===== config.mk =====
export PLATFORM = asap7
export DESIGN_NAME = xbar_bank_sched
export DESIGN_NICKNAME = d
export VERILOG_FILES = /design/src/rtl/xbar_bank_sched.sv
export SDC_FILE = /design/constraint.sdc
export NUM_CORES = 1
export LEC_CHECK = 0
export BUFFER_PORTS_ARGS = -buffer_cell BUFx4_ASAP7_75t_R
export CORE_UTILIZATION = 45
export CORNER = TC
export CTS_BUF_LIST = BUFx2_ASAP7_75t_R
export CTS_CLUSTER_DIAMETER = 5
export DETAILED_ROUTE_END_ITERATION = 7
export PLACE_DENSITY_LB_ADDON = 0.12
export SLEW_MARGIN = 10
export SYNTH_ARGS = -nofsm -noshare
export SYNTH_HDL_FRONTEND = slang
export SYNTH_SLANG_ARGS = --single-unit

===== constraint.sdc =====
# times in ps, capacitances in fF
create_clock -name clk -period 370 [get_ports clk]
set_input_delay 37 -clock clk [delete_from_list [all_inputs] [get_ports clk]]
set_output_delay 37 -clock clk [all_outputs]
set_load 2 [all_outputs]

===== src/rtl/xbar_bank_sched.sv =====
// Channel-to-bank request scheduler for the HTU/WBUF crossbar.
// Each bank runs its own round-robin arbiter and has one registered slot. Each channel's outstanding requests are capped by a credit counter.
module xbar_bank_sched #(
   parameter int NUM_CH   = 3,
   parameter int NUM_BANK = 4,
   parameter int DATA_W   = 64,
   parameter int MAX_OUT  = 4,
   localparam int BANK_W  = (NUM_BANK > 1) ? $clog2(NUM_BANK) : 1,
   localparam int CH_W    = (NUM_CH > 1) ? $clog2(NUM_CH) : 1,
   localparam int CNT_W   = $clog2(MAX_OUT + 1)
) (
   input  logic                       clk,
   input  logic                       rst,
   input  logic [NUM_CH-1:0]          ch_req_valid,
   output logic [NUM_CH-1:0]          ch_req_ready,
   input  logic [NUM_CH*BANK_W-1:0]   ch_req_bank,
   input  logic [NUM_CH*DATA_W-1:0]   ch_req_data,
   input  logic [NUM_CH-1:0]          ch_rsp_done,
   output logic [NUM_CH*CNT_W-1:0]    ch_outstanding,
   output logic [NUM_BANK-1:0]        bank_req_valid,
   input  logic [NUM_BANK-1:0]        bank_req_ready,
   output logic [NUM_BANK*DATA_W-1:0] bank_req_data,
   output logic [NUM_BANK*CH_W-1:0]   bank_req_src,
   output logic                       err_underflow
);

   logic [CNT_W-1:0]  cnt [NUM_CH];
   logic [CH_W-1:0]   rr_ptr [NUM_BANK];
   logic [NUM_BANK-1:0] slot_vld;
   logic [DATA_W-1:0] slot_data [NUM_BANK];
   logic [CH_W-1:0]   slot_src [NUM_BANK];

   logic [DATA_W-1:0] ch_data [NUM_CH];
   logic [BANK_W-1:0] ch_bank [NUM_CH];
   logic [NUM_CH-1:0] elig [NUM_BANK];
   logic [NUM_BANK-1:0] load;
   logic [NUM_BANK-1:0] gnt_any;
   logic [CH_W-1:0]   win [NUM_BANK];
   logic [NUM_CH-1:0] accept;

   always_comb begin
      for (int c = 0; c < NUM_CH; c++) begin
         ch_data[c] = ch_req_data[c*DATA_W +: DATA_W];
         ch_bank[c] = ch_req_bank[c*BANK_W +: BANK_W];
      end
      for (int b = 0; b < NUM_BANK; b++) begin
         for (int c = 0; c < NUM_CH; c++) begin
            elig[b][c] = ch_req_valid[c] && (ch_bank[c] == BANK_W'(b)) &&
                         (cnt[c] < CNT_W'(MAX_OUT));
         end
      end
   end

   // Scan channels starting at rr_ptr and wrap around; the first eligible channel wins.
   always_comb begin
      logic [CH_W:0]   sum;
      logic [CH_W-1:0] idx;
      sum     = '0;
      idx     = '0;
      accept  = '0;
      gnt_any = '0;
      for (int b = 0; b < NUM_BANK; b++) begin
         load[b] = !slot_vld[b] || bank_req_ready[b];
         win[b]  = '0;
         for (int i = 0; i < NUM_CH; i++) begin
            sum = {1'b0, rr_ptr[b]} + (CH_W+1)'(i);
            if (sum >= (CH_W+1)'(NUM_CH)) sum = sum - (CH_W+1)'(NUM_CH);
            idx = sum[CH_W-1:0];
            if (load[b] && !gnt_any[b] && elig[b][idx]) begin
               gnt_any[b]  = 1'b1;
               win[b]      = idx;
               accept[idx] = 1'b1;
            end
         end
      end
   end

   assign ch_req_ready = accept;

   always_ff @(posedge clk) begin
      if (rst) begin
         slot_vld <= '0;
         for (int b = 0; b < NUM_BANK; b++) begin
            slot_data[b] <= '0;
            slot_src[b]  <= '0;
            rr_ptr[b]    <= '0;
         end
      end else begin
         for (int b = 0; b < NUM_BANK; b++) begin
            if (load[b]) begin
               slot_vld[b] <= gnt_any[b];
               if (gnt_any[b]) begin
                  slot_data[b] <= ch_data[win[b]];
                  slot_src[b]  <= win[b];
                  rr_ptr[b]    <= (win[b] == CH_W'(NUM_CH-1)) ? '0 : win[b] + 1'b1;
               end
            end
         end
      end
   end

   // Accept and done in the same cycle cancel out. A done that arrives at zero is flagged and otherwise ignored.
   always_ff @(posedge clk) begin
      if (rst) begin
         err_underflow <= 1'b0;
         for (int c = 0; c < NUM_CH; c++) cnt[c] <= '0;
      end else begin
         for (int c = 0; c < NUM_CH; c++) begin
            if (accept[c] && !ch_rsp_done[c]) begin
               cnt[c] <= cnt[c] + 1'b1;
            end else if (!accept[c] && ch_rsp_done[c]) begin
               if (cnt[c] == '0) err_underflow <= 1'b1;
               else              cnt[c] <= cnt[c] - 1'b1;
            end
         end
      end
   end

   always_comb begin
      bank_req_valid = slot_vld;
      for (int b = 0; b < NUM_BANK; b++) begin
         bank_req_data[b*DATA_W +: DATA_W] = slot_data[b];
         bank_req_src[b*CH_W +: CH_W]      = slot_src[b];
      end
      for (int c = 0; c < NUM_CH; c++) ch_outstanding[c*CNT_W +: CNT_W] = cnt[c];
   end

   // Upstream must hold a pending request steady until it is accepted.
   for (genvar c = 0; c < NUM_CH; c++) begin : g_chk
      a_hold: assert property (@(posedge clk) disable iff (rst)
         (ch_req_valid[c] && !ch_req_ready[c]) |=>
            (ch_req_valid[c] && $stable(ch_req_bank[c*BANK_W +: BANK_W]) &&
             $stable(ch_req_data[c*DATA_W +: DATA_W])));
      a_rdy: assert property (@(posedge clk) ch_req_ready[c] |-> ch_req_valid[c]);
   end

endmodule


Word level (Yosys, flattened, before mapping)
Memories as Yosys holds them, arrays and structs flattened.
Index checks and enable logic that the tools add are counted.

storage, ports and cells
  register bits after elaboration = 5
  RAM bits = 281
  bits of input ports = 210
  logic and storage cells = 399
  memories = 4

operators by class
  $add $sub $neg = 30
  order comparisons = 43
  equality and inequality tests = 13
  mux-type cells = 181
  bitwise logic cells = 33
  reductions and logical operators = 90

memories
  name       words  bits a word  read ports  clocked after Yosys merged registers in  wr ports  RTL line  text
  slot_data  4      64           4           0                                        4         30        logic [DATA_W-1:0] slot_data [NUM_BANK];
  cnt        3      3            3           0                                        3         27        logic [CNT_W-1:0] cnt [NUM_CH];
  rr_ptr     4      2            4           0                                        4         28        logic [CH_W-1:0] rr_ptr [NUM_BANK];
  slot_src   4      2            4           0                                        4         31        logic [CH_W-1:0] slot_src [NUM_BANK];

operator list
  operator               number
  $mux W64               12
  $bmux W64 S2           4
  $mux W1                87
  $mux W2                36
  $logic_and A1 B1 Y1    62
  $mux W3                18
  $lt A2 B3 Y1 const B   12
  $or A3 B3 Y3           11
  $bmux W1 S2            12
  $demux W1 S2           12
  $ge A2 B1 Y1 const B   12
  $ge A3 B2 Y1 const B   8
  $sub A2 B2 Y2 const B  12
  $eq A2 B2 Y1 const B   10
  $logic_not A1 Y1       18
  $or A1 B1 Y1           18
  $add A2 B1 Y3 const B  4
  $add A2 B2 Y3 const B  4
  $ge A3 B3 Y1 const B   4
  $not A2 Y3             4
  $add A3 B1 Y3 const B  3
  $logic_not A3 Y1       3
  $lt A3 B3 Y1 const B   3
  $sub A3 B1 Y3 const B  3
  other kinds (5)        18

Depth between registers and ports, before layout
Gate-level depths: netlist (run 1).

  depth in word-level cells = 43
  gate-level depth with buffers = 11
  gate-level depth less buffers = 9

Worst setup path after synthesis (run 1)
No wires, ideal clock.

  path type = flip-flop to flip-flop
  start point = mem cnt[1][2] in the netlist's numbering
  end point = mem slot_data[1][10]
  library setup time = 15.5 ps
  data arrival time = 328.7 ps
  setup slack = 25.8 ps
  cell stages (with the launch flop) = 10
  period minus slack after synthesis = 344.2 ps
  cells stage by stage = DFFHQNx1 > AND2x2 > AND3x1 > OR3x1 > OA21x2 > AND4x1 > BUFx2 > BUFx2 > AO222x2 > OR2x2

RTL lines
  item             RTL line
  start, declared  27
  end, declared    30

==> metrics, run 1 <==
Vias 21800; CP endpoint kind output port; synthesized flop and latch total 286; IO Pins 491; crit-path max FO 5; M4 Usage GRT 6.18%; CP max stage delay 73 ps; Setup CP Type reg2out; Die Y roughly 24 um; Num CTS Buffers 52; largest net degree at the start of global routing 49; M2 Use GR 33.7%; critical path cell sequence AND3x1, AND2x2, AO21x1, AOI221x1, OR4x2, BUFx6f; failing checks setup timing; cells after synthesis 1599; Peak VDD IR 4.53 mV; Final GP Congestion 0.597; commonest register cell after synthesis DFFHQNx1; DRT Pass-1 Iters 6; Fin Clk Skew 9.96 ps; RSZ-0062 raised after global routing yes; post-synth top area share 39.9%; FP Rows 79; Initial DRC Count just over 700; vias in the first global route roughly 19000; clock sinks 286; CTS max path bufs 3; Initial Util 45.6%; MaxCap Viol Count 0; Vias/cell 7.51; top post-synthesis cells by area DFFHQNx1, AO222x2, OR2x2; Setup crit start kind flip-flop; Period minus WS final 403 ps; routed length per instance 2.66 um; async set or reset register ratio after synthesis 0%; Die Area 555 sq um; Least-Margin Pin Slew 127 ps; post-route ant nets 0; syn avg cell area 0.131 sq um; grt peak-use layer M2; share of layout cells above drive strength 1 65.3%; Slew Limit Headroom 60.4%; PortBufs 490; cell taking the most area after synthesis DFFHQNx1; power per cell area roughly 7600 nW/um^2; post-synth cell types 40; Detailed Route WL 7720 um; Final Hold Viols 0; core area 458 sq um; worst hold path type in2reg; CP max-delay cell DFFHQNx1; H-tree Lvls 2; nets 2915; ant diodes 0; Min Hold Slack roughly 11 ps; total grt overflow 0; fin. max-slew vios 0; TritonCTS clock tree built; first-pass GRT wire length 10800 um; run status complete, but fails checks; die width between 20 and 25 um; Mapped Area around 210 sq um; hpwl dp 4830 um; setup TNS -104 ps; final worst slack -32.9 ps; Final Cycle Share 109%; Synth Net Count approximately 1800; R2R Setup Slk -10 ps; gr usage total 15.3%; Fmax achieved 2480 MHz; M3 Use GR 30.3%; Worst-Skew Late Latency 111 ps; Power, Total 2.39 mW; sequential area share after synthesis 39.9%; synth warn 1; Required @ worst endpoint ~330 ps; Critical Path AT 366 ps; Clk pin slew, worst setup/hold paths about 26 ps; CTS root buf BUFx2; DR DRC count 0; leakage power total 333 nW; P&R area growth vs syn 50.6%; Final Setup Violations 5
cell usage in the layout, fill, tap and decap left out, drive strengths merged:
cell type,Yosys,routed
OR2,197,197
AOI211,3,3
AO221,66,66
AND3,22,22
OA33,2,2
OA211,7,7
NAND2,15,15
AO32,67,67
AOI221,3,3
NOR2,140,140
OR3,9,9
AND2,85,85
XOR2,3,3
AND5,1,1
AO222,192,192
INV,299,308
OR5,2,2
OAI21,9,9
BUF,127,1259
AND4,7,7
OA22,1,1
XNOR2,2,2
AO21,24,24
DFFHQN,286,286
AO22,1,1
NAND3,1,1
AOI21,5,5
NOR3,1,1
OA21,13,13
OAI22,1,1
OR4,8,8
path summary, 6_finish.rpt:
kind	from	end	depth (start not counted)
setup / recovery	cnt[0][2]$_SDFFCE_PN0P_	ch_req_ready[1]	6
hold / removal	ch_req_data[51]	slot_data[0][51]$_SDFFCE_PN0P_	5
setup reg to reg	cnt[0][2]$_SDFFCE_PN0P_	cnt[1][1]$_SDFFCE_PN0P_	10
hold reg to reg	slot_src[2][1]$_SDFFCE_PN0P_	slot_src[2][1]$_SDFFCE_PN0P_	1
metal layers:
| layer | routed length, um | up-vias |
|---|---|---|
| M4 | 1230 | 467 |
| M5 | 417 | 2 |
| M1 | - | 7949 |
| M3 | 3670 | 2282 |
| M2 | 2400 | 11100 |
| M7 | 4 | - |
| M6 | 0 | 2 |
where the power goes:
part / internal, mW / switching (mW) / leakage [nW] / total, mW
logic: 0.420 / 0.317 / 264 / 0.736
registers: 1.03 / 0.0456 / 63.9 / 1.08
clock network: 0.218 / 0.354 / 5.94 / 0.572
total: 1.67 / 0.716 / 333 / 2.39
synthesized netlist by cell type, drive strengths merged (9+ instances only):
| cell | instances |
|---|---|
| AO32 | 67 |
| INV | 299 |
| DFFHQN | 286 |
| BUF | 127 |
| AND2 | 85 |
| NAND2 | 15 |
| OR2 | 197 |
| AO21 | 24 |
| AO222 | 192 |
| NOR2 | 140 |
| OR3 | 9 |
| OA21 | 13 |
| OAI21 | 9 |
| AO221 | 66 |
| AND3 | 22 |
metrics by stage:
stage          std cells  worst slack [ps]  utilization [%]  cell area [sq um]
6_report            2898             -32.9             68.7                315
3_5_place_dp        2166              17.0             56.7                260
5_1_grt             2898             -53.5             68.7                315
3_3_place_gp        2166              21.7             56.7                260
4_1_cts             2722             -36.6             65.7                301
2_1_floorplan       1599              25.8                -                209
layout make-up:
cell class	instances	area, sq um
fillers	2201	143
multi-input cells	887	104
repair buffers	1179	104
flip-flops and latches	286	83.4
inverters	299	13.1
clock buffers	80	5.83
well taps	158	4.61
clock inverters	9	0.539
critical path: cells and delay by family, from the launching register on:
family / cells / cell delay [ps]
AOI/OAI and AO/OA: 2 / 42
and+or+nand+nor: 3 / 117
DFF: 1 / 73
buffers and inverters: 1 / 22
flip-flops by register name, summed over array words and instances, names as in the netlist:
| signal | cells |
|---|---|
| cnt | 9 |
| slot_data | 256 |
| rr_ptr | 8 |
| bank_req_valid | 4 |
| err_underflow | 1 |
| slot_src | 8 |
logic make-up after synthesis:
group | share of synthesized area, %
flops | 39.9
compound gates | 28.1
buf+inv | 10.8
simple gates | 20.8
xor+xnor | 0.383
what timing repair did:
item | CTS | global route
resized for setup | 10 | 22
endpoints found under the hold margin | 268 | 111
setup buffers | 13 | 5
gates cloned | 0 | 1
setup endpoints to repair | 3 | 56
pin swaps | 16 | 18
hold buffers | 454 | 171
(Power assumes the default switching activity.)
==> inputs of run 2 (changes only) <==
Settings changed: REMOVE_ABC_BUFFERS from default to 1.
==> metrics, run 2 (same netlist as run 1, synthesis figures left out) <==
CP max stage delay 71 ps (was 73 ps); CTS root buf BUFx2 (unchanged); Biggest register slot_data (unchanged); largest net degree at the start of global routing 65 (was 49); Initial DRC Count 828 (was 723); TritonCTS clock tree built (unchanged); RSZ-0062 raised after global routing yes (unchanged); Least-Margin Pin Slew 108 ps (was 127 ps); Setup crit start cnt[0][2]$_SDFFCE_PN0P_ (unchanged); FP Rows 79 (unchanged); Critical Path AT 370 ps (was 366 ps); cell depth of the worst setup path 7 (was 6); M4 WL 1230 um (about the same); Power, Total 2.39 mW (about the same); IO Pins 491 (unchanged); ant diodes 0 (unchanged); Clk pin slew, worst setup/hold paths 25 ps (was 26 ps); M3 WL 3700 um (was 3670 um); final worst slack -37.4 ps (was -32.9 ps); most common cell after layout, fill and taps aside BUFx2 (unchanged); end of the worst register-to-register path slot_data[1][3]$_SDFFCE_PN0P_ (was cnt[1][1]$_SDFFCE_PN0P_); DR DRC count 0 (unchanged); Detailed Route WL 7920 um (was 7720 um); DRT Pass-1 Iters 5 (was 6); Setup crit start kind flip-flop (unchanged); H-tree Lvls 2 (unchanged); CP endpoint ch_req_ready[1] (unchanged); leakage power total 342 nW (was 333 nW); Slew Limit Headroom 66.2% (was 60.4%); Fin Clk Skew 10.1 ps (was 9.96 ps); Num CTS Buffers 52 (unchanged); placed inst area 260 sq um (about the same); run status complete, but fails checks (unchanged); Min Hold Slack 10.9 ps (was 11.3 ps); crit-path leading delay family simple AND/OR/NAND/NOR gates (unchanged); CP endpoint kind output port (unchanged); biggest regs slot_data x256, cnt x9 (unchanged); Final GP Congestion 0.579 (was 0.597); routed length per instance 2.77 um (was 2.66 um); R2R Path Start cnt[0][2]$_SDFFCE_PN0P_ (unchanged); clock sinks 286 (unchanged); R2R Setup Slk -11 ps (was -10 ps); Final Setup Violations 68 (was 5); crit-path max FO 5 (unchanged); Fmax achieved 2450 MHz (was 2480 MHz); Setup CP Type reg2out (unchanged); setup TNS -419 ps (was -104 ps); failing checks setup timing (unchanged); grt peak-use layer M2 (unchanged); final core occ 69.0% (was 68.7%); first-pass GRT wire length 10900 um (was 10800 um); dpl ws 21.2 ps (was 17.0 ps); fin area 317 sq um (was 315 sq um); critical path cell sequence AND4x2, BUFx3, AO21x1, NAND2x1, AND4x2, OR4x1, BUFx6f (was AND3x1, AND2x2, AO21x1, AOI221x1, OR4x2, BUFx6f); Period minus WS final 407 ps (was 403 ps); vias in the first global route 19300 (was 19100); nets 2879 (was 2915); max reg flops 256 (unchanged); power per cell area 7540 nW/um^2 (was 7580 nW/um^2); Worst-Skew Late Latency 109 ps (was 111 ps); total grt overflow 0 (unchanged); gr usage total 15.5% (was 15.3%); CP Buf/Inv Count 2 (was 1); P&R area growth vs syn 51.3% (was 50.6%); Final Non-Filler Cells 2862 (was 2898); worst hold path type in2reg (unchanged); M3 Use GR 30.8% (was 30.3%); M2 Use GR 33.7% (about the same); Reg2Reg Depth 11 (was 10); Final Hold Viols 0 (unchanged); Die Area 555 sq um (unchanged); Initial Util 45.6% (unchanged); M4 Usage GRT 5.90% (was 6.18%); hpwl dp 4720 um (was 4830 um); total placed cells including tap cells 2162 (was 2166); die width 23.6 um (unchanged); fin. max-slew vios 0 (unchanged); PortBufs 490 (unchanged); Peak VDD IR 4.48 mV (was 4.53 mV); Die Y 23.6 um (unchanged); post-route ant nets 0 (unchanged); Final Cycle Share 110% (was 109%); CTS max path bufs 3 (unchanged); Worst path most repeated cell AND4x2; core area 458 sq um (unchanged); Vias 21900 (was 21800); share of layout cells above drive strength 1 64.8% (was 65.3%); MaxCap Viol Count 0 (unchanged); commonest cells after routing, fill and taps aside BUFx2, BUFx4, INVx1 (unchanged); CP max-delay cell DFFHQNx1 (unchanged); Vias/cell 7.65 (was 7.51); M2 WL 2550 um (was 2400 um); Required @ worst endpoint 333 ps (about the same)
-- run 2: final cells by class --
cell class	count	area, sq um
fill	2308	142
timing repair buffer	1142	105
clock inverter	8	0.467
sequential	286	83.4
tap	158	4.61
multi-input combinational	888	104
inverter	299	13.1
clock buffer	81	5.90
-- run 2: where the power goes --
group | switching [mW] | internal [mW] | leakage [nW]
Clock | 0.347 | 0.220 | 5.93
Combinational | 0.318 | 0.424 | 273
Sequential | 0.0453 | 1.03 | 63.9
-- run 2: worst min-delay path, delay by kind of cell --
kind,cells,cell delay [ps]
compound gates,2,41
buf+inv,3,60
-- run 2: worst min path at each step --
stage / from / to / depth (start not counted)
floorplan: rst / cnt[2][0]$_DFFE_PP_ / 1
global placement: slot_src[2][1]$_SDFFCE_PN0P_ / slot_src[2][1]$_SDFFCE_PN0P_ / 1
detailed placement: slot_src[2][1]$_SDFFCE_PN0P_ / slot_src[2][1]$_SDFFCE_PN0P_ / 1
CTS: ch_req_data[133] / slot_data[0][5]$_SDFFCE_PN0P_ / 3
global route: ch_req_data[4] / slot_data[0][4]$_SDFFCE_PN0P_ / 5
finish: ch_req_data[78] / slot_data[0][14]$_SDFFCE_PN0P_ / 5
-- run 2: timing repair --
action                                  4_1_cts  5_1_grt
hold endpoints to repair                    273       92
cloned                                        0       20
hold buffers                                453      119
setup buffers                                10       19
endpoints found under the setup margin        3       92
pin swaps                                    15       74
gates resized for setup                       9       85
-- run 2: per-layer routing --
layer  up-vias  part of all wire, %
M5           4                  5.5
M6           0                0.013
M7           -                    0
M1        7877                    -
M2       11200                   32
M3        2301                   47
M4         465                   16
==> inputs of run 3 (changes only) <==
Clock period 370 ps to 485 ps, I/O delays scaled along.
==> metrics, run 3 (same netlist as run 1, synthesis figures left out) <==
run status complete, no violations (was complete, but fails checks); hpwl dp 4790 um (was 4720 um); leakage power total 316 nW (was 342 nW); Die Y 23.6 um (unchanged); vias in the first global route 19000 (was 19300); commonest cells after routing, fill and taps aside BUFx2, BUFx4, INVx1 (unchanged); CP Buf/Inv Count 1 (was 2); Final Cycle Share 94.0%; R2R Path Start cnt[0][2]$_SDFFCE_PN0P_ (unchanged); P&R area growth vs syn 43.2% (was 51.3%); Required @ worst endpoint 437 ps (was 333 ps); FP Rows 79 (unchanged); CP endpoint kind output port (unchanged); Vias 20900 (was 21900); Slew Limit Headroom 42.2% (was 66.2%); largest net degree at the start of global routing 66 (was 65); R2R Setup Slk 67 ps (was -11 ps); Die Area 555 sq um (unchanged); Period minus WS final ~460 ps; dpl ws 99.1 ps (was 21.2 ps); Fin Clk Skew 10.6 ps (was 10.1 ps); DR DRC count 0 (unchanged); nets 2745 (was 2879); Initial Util 45.6% (unchanged); Final Non-Filler Cells 2725 (was 2862); first-pass GRT wire length 10800 um (was 10900 um); Setup CP Type reg2out (unchanged); critical path cell sequence AND3x1, AND2x2, AO21x1, AOI221x1, OR4x1, BUFx4 (was AND4x2, BUFx3, AO21x1, NAND2x1, AND4x2, OR4x1, BUFx6f); Power, Total 1.77 mW (was 2.39 mW); total grt overflow 0 (unchanged); power per cell area 5920 nW/um^2 (was 7540 nW/um^2); CTS root buf BUFx2 (unchanged); Fmax achieved 2190 MHz; Detailed Route WL 7480 um (was 7920 um); IO Pins 491 (unchanged); TritonCTS clock tree built (unchanged); total placed cells including tap cells 2156 (was 2162); Num CTS Buffers 52 (unchanged); most common cell after layout, fill and taps aside BUFx2 (unchanged); DRT Pass-1 Iters 5 (unchanged); Peak VDD IR 3.56 mV (was 4.48 mV); biggest regs slot_data x256, cnt x9 (unchanged); Critical Path AT 407 ps (was 370 ps); gr usage total 15.5% (about the same); hold path startpoint ch_req_data[114] (was ch_req_data[78]); Least-Margin Pin Slew 185 ps (was 108 ps); MaxCap Viol Count 0 (unchanged); Hold EP slot_data[2][50]$_SDFFCE_PN0P_ (was slot_data[0][14]$_SDFFCE_PN0P_); PortBufs 490 (unchanged); fin. max-slew vios 0 (unchanged); Biggest register slot_data (unchanged); Initial DRC Count 601 (was 828); cell depth of the worst setup path 6 (was 7); Vias/cell 7.65 (about the same); max reg flops 256 (unchanged); WHS Path Cells 4 (was 5); Fillers 2294 (was 2308); crit-path max FO 7 (was 5); Worst-Skew Late Latency 109 ps (about the same); H-tree Lvls 2 (unchanged); Clk pin slew, worst setup/hold paths 25 ps (about the same); clock sinks 286 (unchanged); final worst slack 29.3 ps (was -37.4 ps); Reg2Reg Depth 10 (was 11); crit-path leading delay family simple AND/OR/NAND/NOR gates (unchanged); Final Setup Violations 0 (was 68); share of layout cells above drive strength 1 62.6% (was 64.8%); die width 23.6 um (unchanged); RSZ-0062 raised after global routing no (was yes); ant diodes 0 (unchanged); Final Hold Viols 0 (unchanged); CP max stage delay 83 ps (was 71 ps); CTS max path bufs 3 (unchanged); CP max-delay cell DFFHQNx1 (unchanged); Post-CTS Repair Setup Buffers 0 (was 10); routed length per instance 2.74 um (was 2.77 um); Final GP Congestion 0.576 (was 0.579); Setup crit start kind flip-flop (unchanged); post-route ant nets 0 (unchanged); end of the worst register-to-register path slot_data[2][48]$_SDFFCE_PN0P_ (was slot_data[1][3]$_SDFFCE_PN0P_); core area 458 sq um (unchanged); worst hold path type in2reg (unchanged)
-- run 3: routing by layer --
layer,vias up,track usage [%],wire length [um]
M6,0,0,0
M3,2082,30.5,3460
M7,-,0,0
M4,400,6.01,1200
M2,10800,34.6,2430
M1,7606,-,-
M5,2,4.75,381
-- run 3: cell type report --
cell class,count,area (sq um),share of cell area (%)
clock inverters,9,0.554,0.185
well taps,158,4.61,1.54
flip-flops and latches,286,83.4,27.8
repair buffers,1009,89.1,29.8
clock buffers,77,5.61,1.87
multi-input cells,887,103,34.4
inverters,299,13.1,4.38
-- run 3: worst register-to-register path, stage delays in order (launching register included) --
cell and delay (ps):
DFFHQNx1 80, AND2x4 36, AND3x4 30, AO21x2 27, AOI221x1 27, NOR2x1 15
AND2x2 23, BUFx6f 35, AO222x2 98, BUFx2 20, OR2x2 22
-- run 3: how the worst max path moves through the flow --
| stage | from | endpoint | slack, ps |
|---|---|---|---|
| after floorplan | cnt[1][2]$_SDFFCE_PN0P_ | slot_data[2][0]$_SDFFCE_PN0P_ | -54 |
| after global placement | cnt[1][2]$_SDFFCE_PN0P_ | slot_data[3][49]$_SDFFCE_PN0P_ | 109 |
| after detailed placement | cnt[1][2]$_SDFFCE_PN0P_ | slot_data[3][7]$_SDFFCE_PN0P_ | 99 |
| after CTS | cnt[0][2]$_SDFFCE_PN0P_ | ch_req_ready[1] | 24 |
| after global routing | cnt[0][2]$_SDFFCE_PN0P_ | ch_req_ready[1] | 3 |
| final | cnt[0][2]$_SDFFCE_PN0P_ | ch_req_ready[1] | 29 |
-- run 3: what timing repair did --
item,in CTS,in global routing
resized for setup,0,0
hold endpoints to repair,266,111
hold buffers,399,84
-- run 3: where the power goes --
part | switching (mW) | internal (mW)
sequential | 0.0340 | 0.787
combinational | 0.232 | 0.296
clock | 0.263 | 0.161
-- run 3: metrics by stage --
stage	utilization [%]	hold WS, ps	area (sq um)	TNS, ps
CTS	64.0	1.22	293	0
detailed placement	56.3	52.6	258	0
global route	65.3	-0.159	300	0
global placement	56.3	52.1	258	0
floorplan	-	43.2	200	-3501
finish	65.3	12.8	300	0
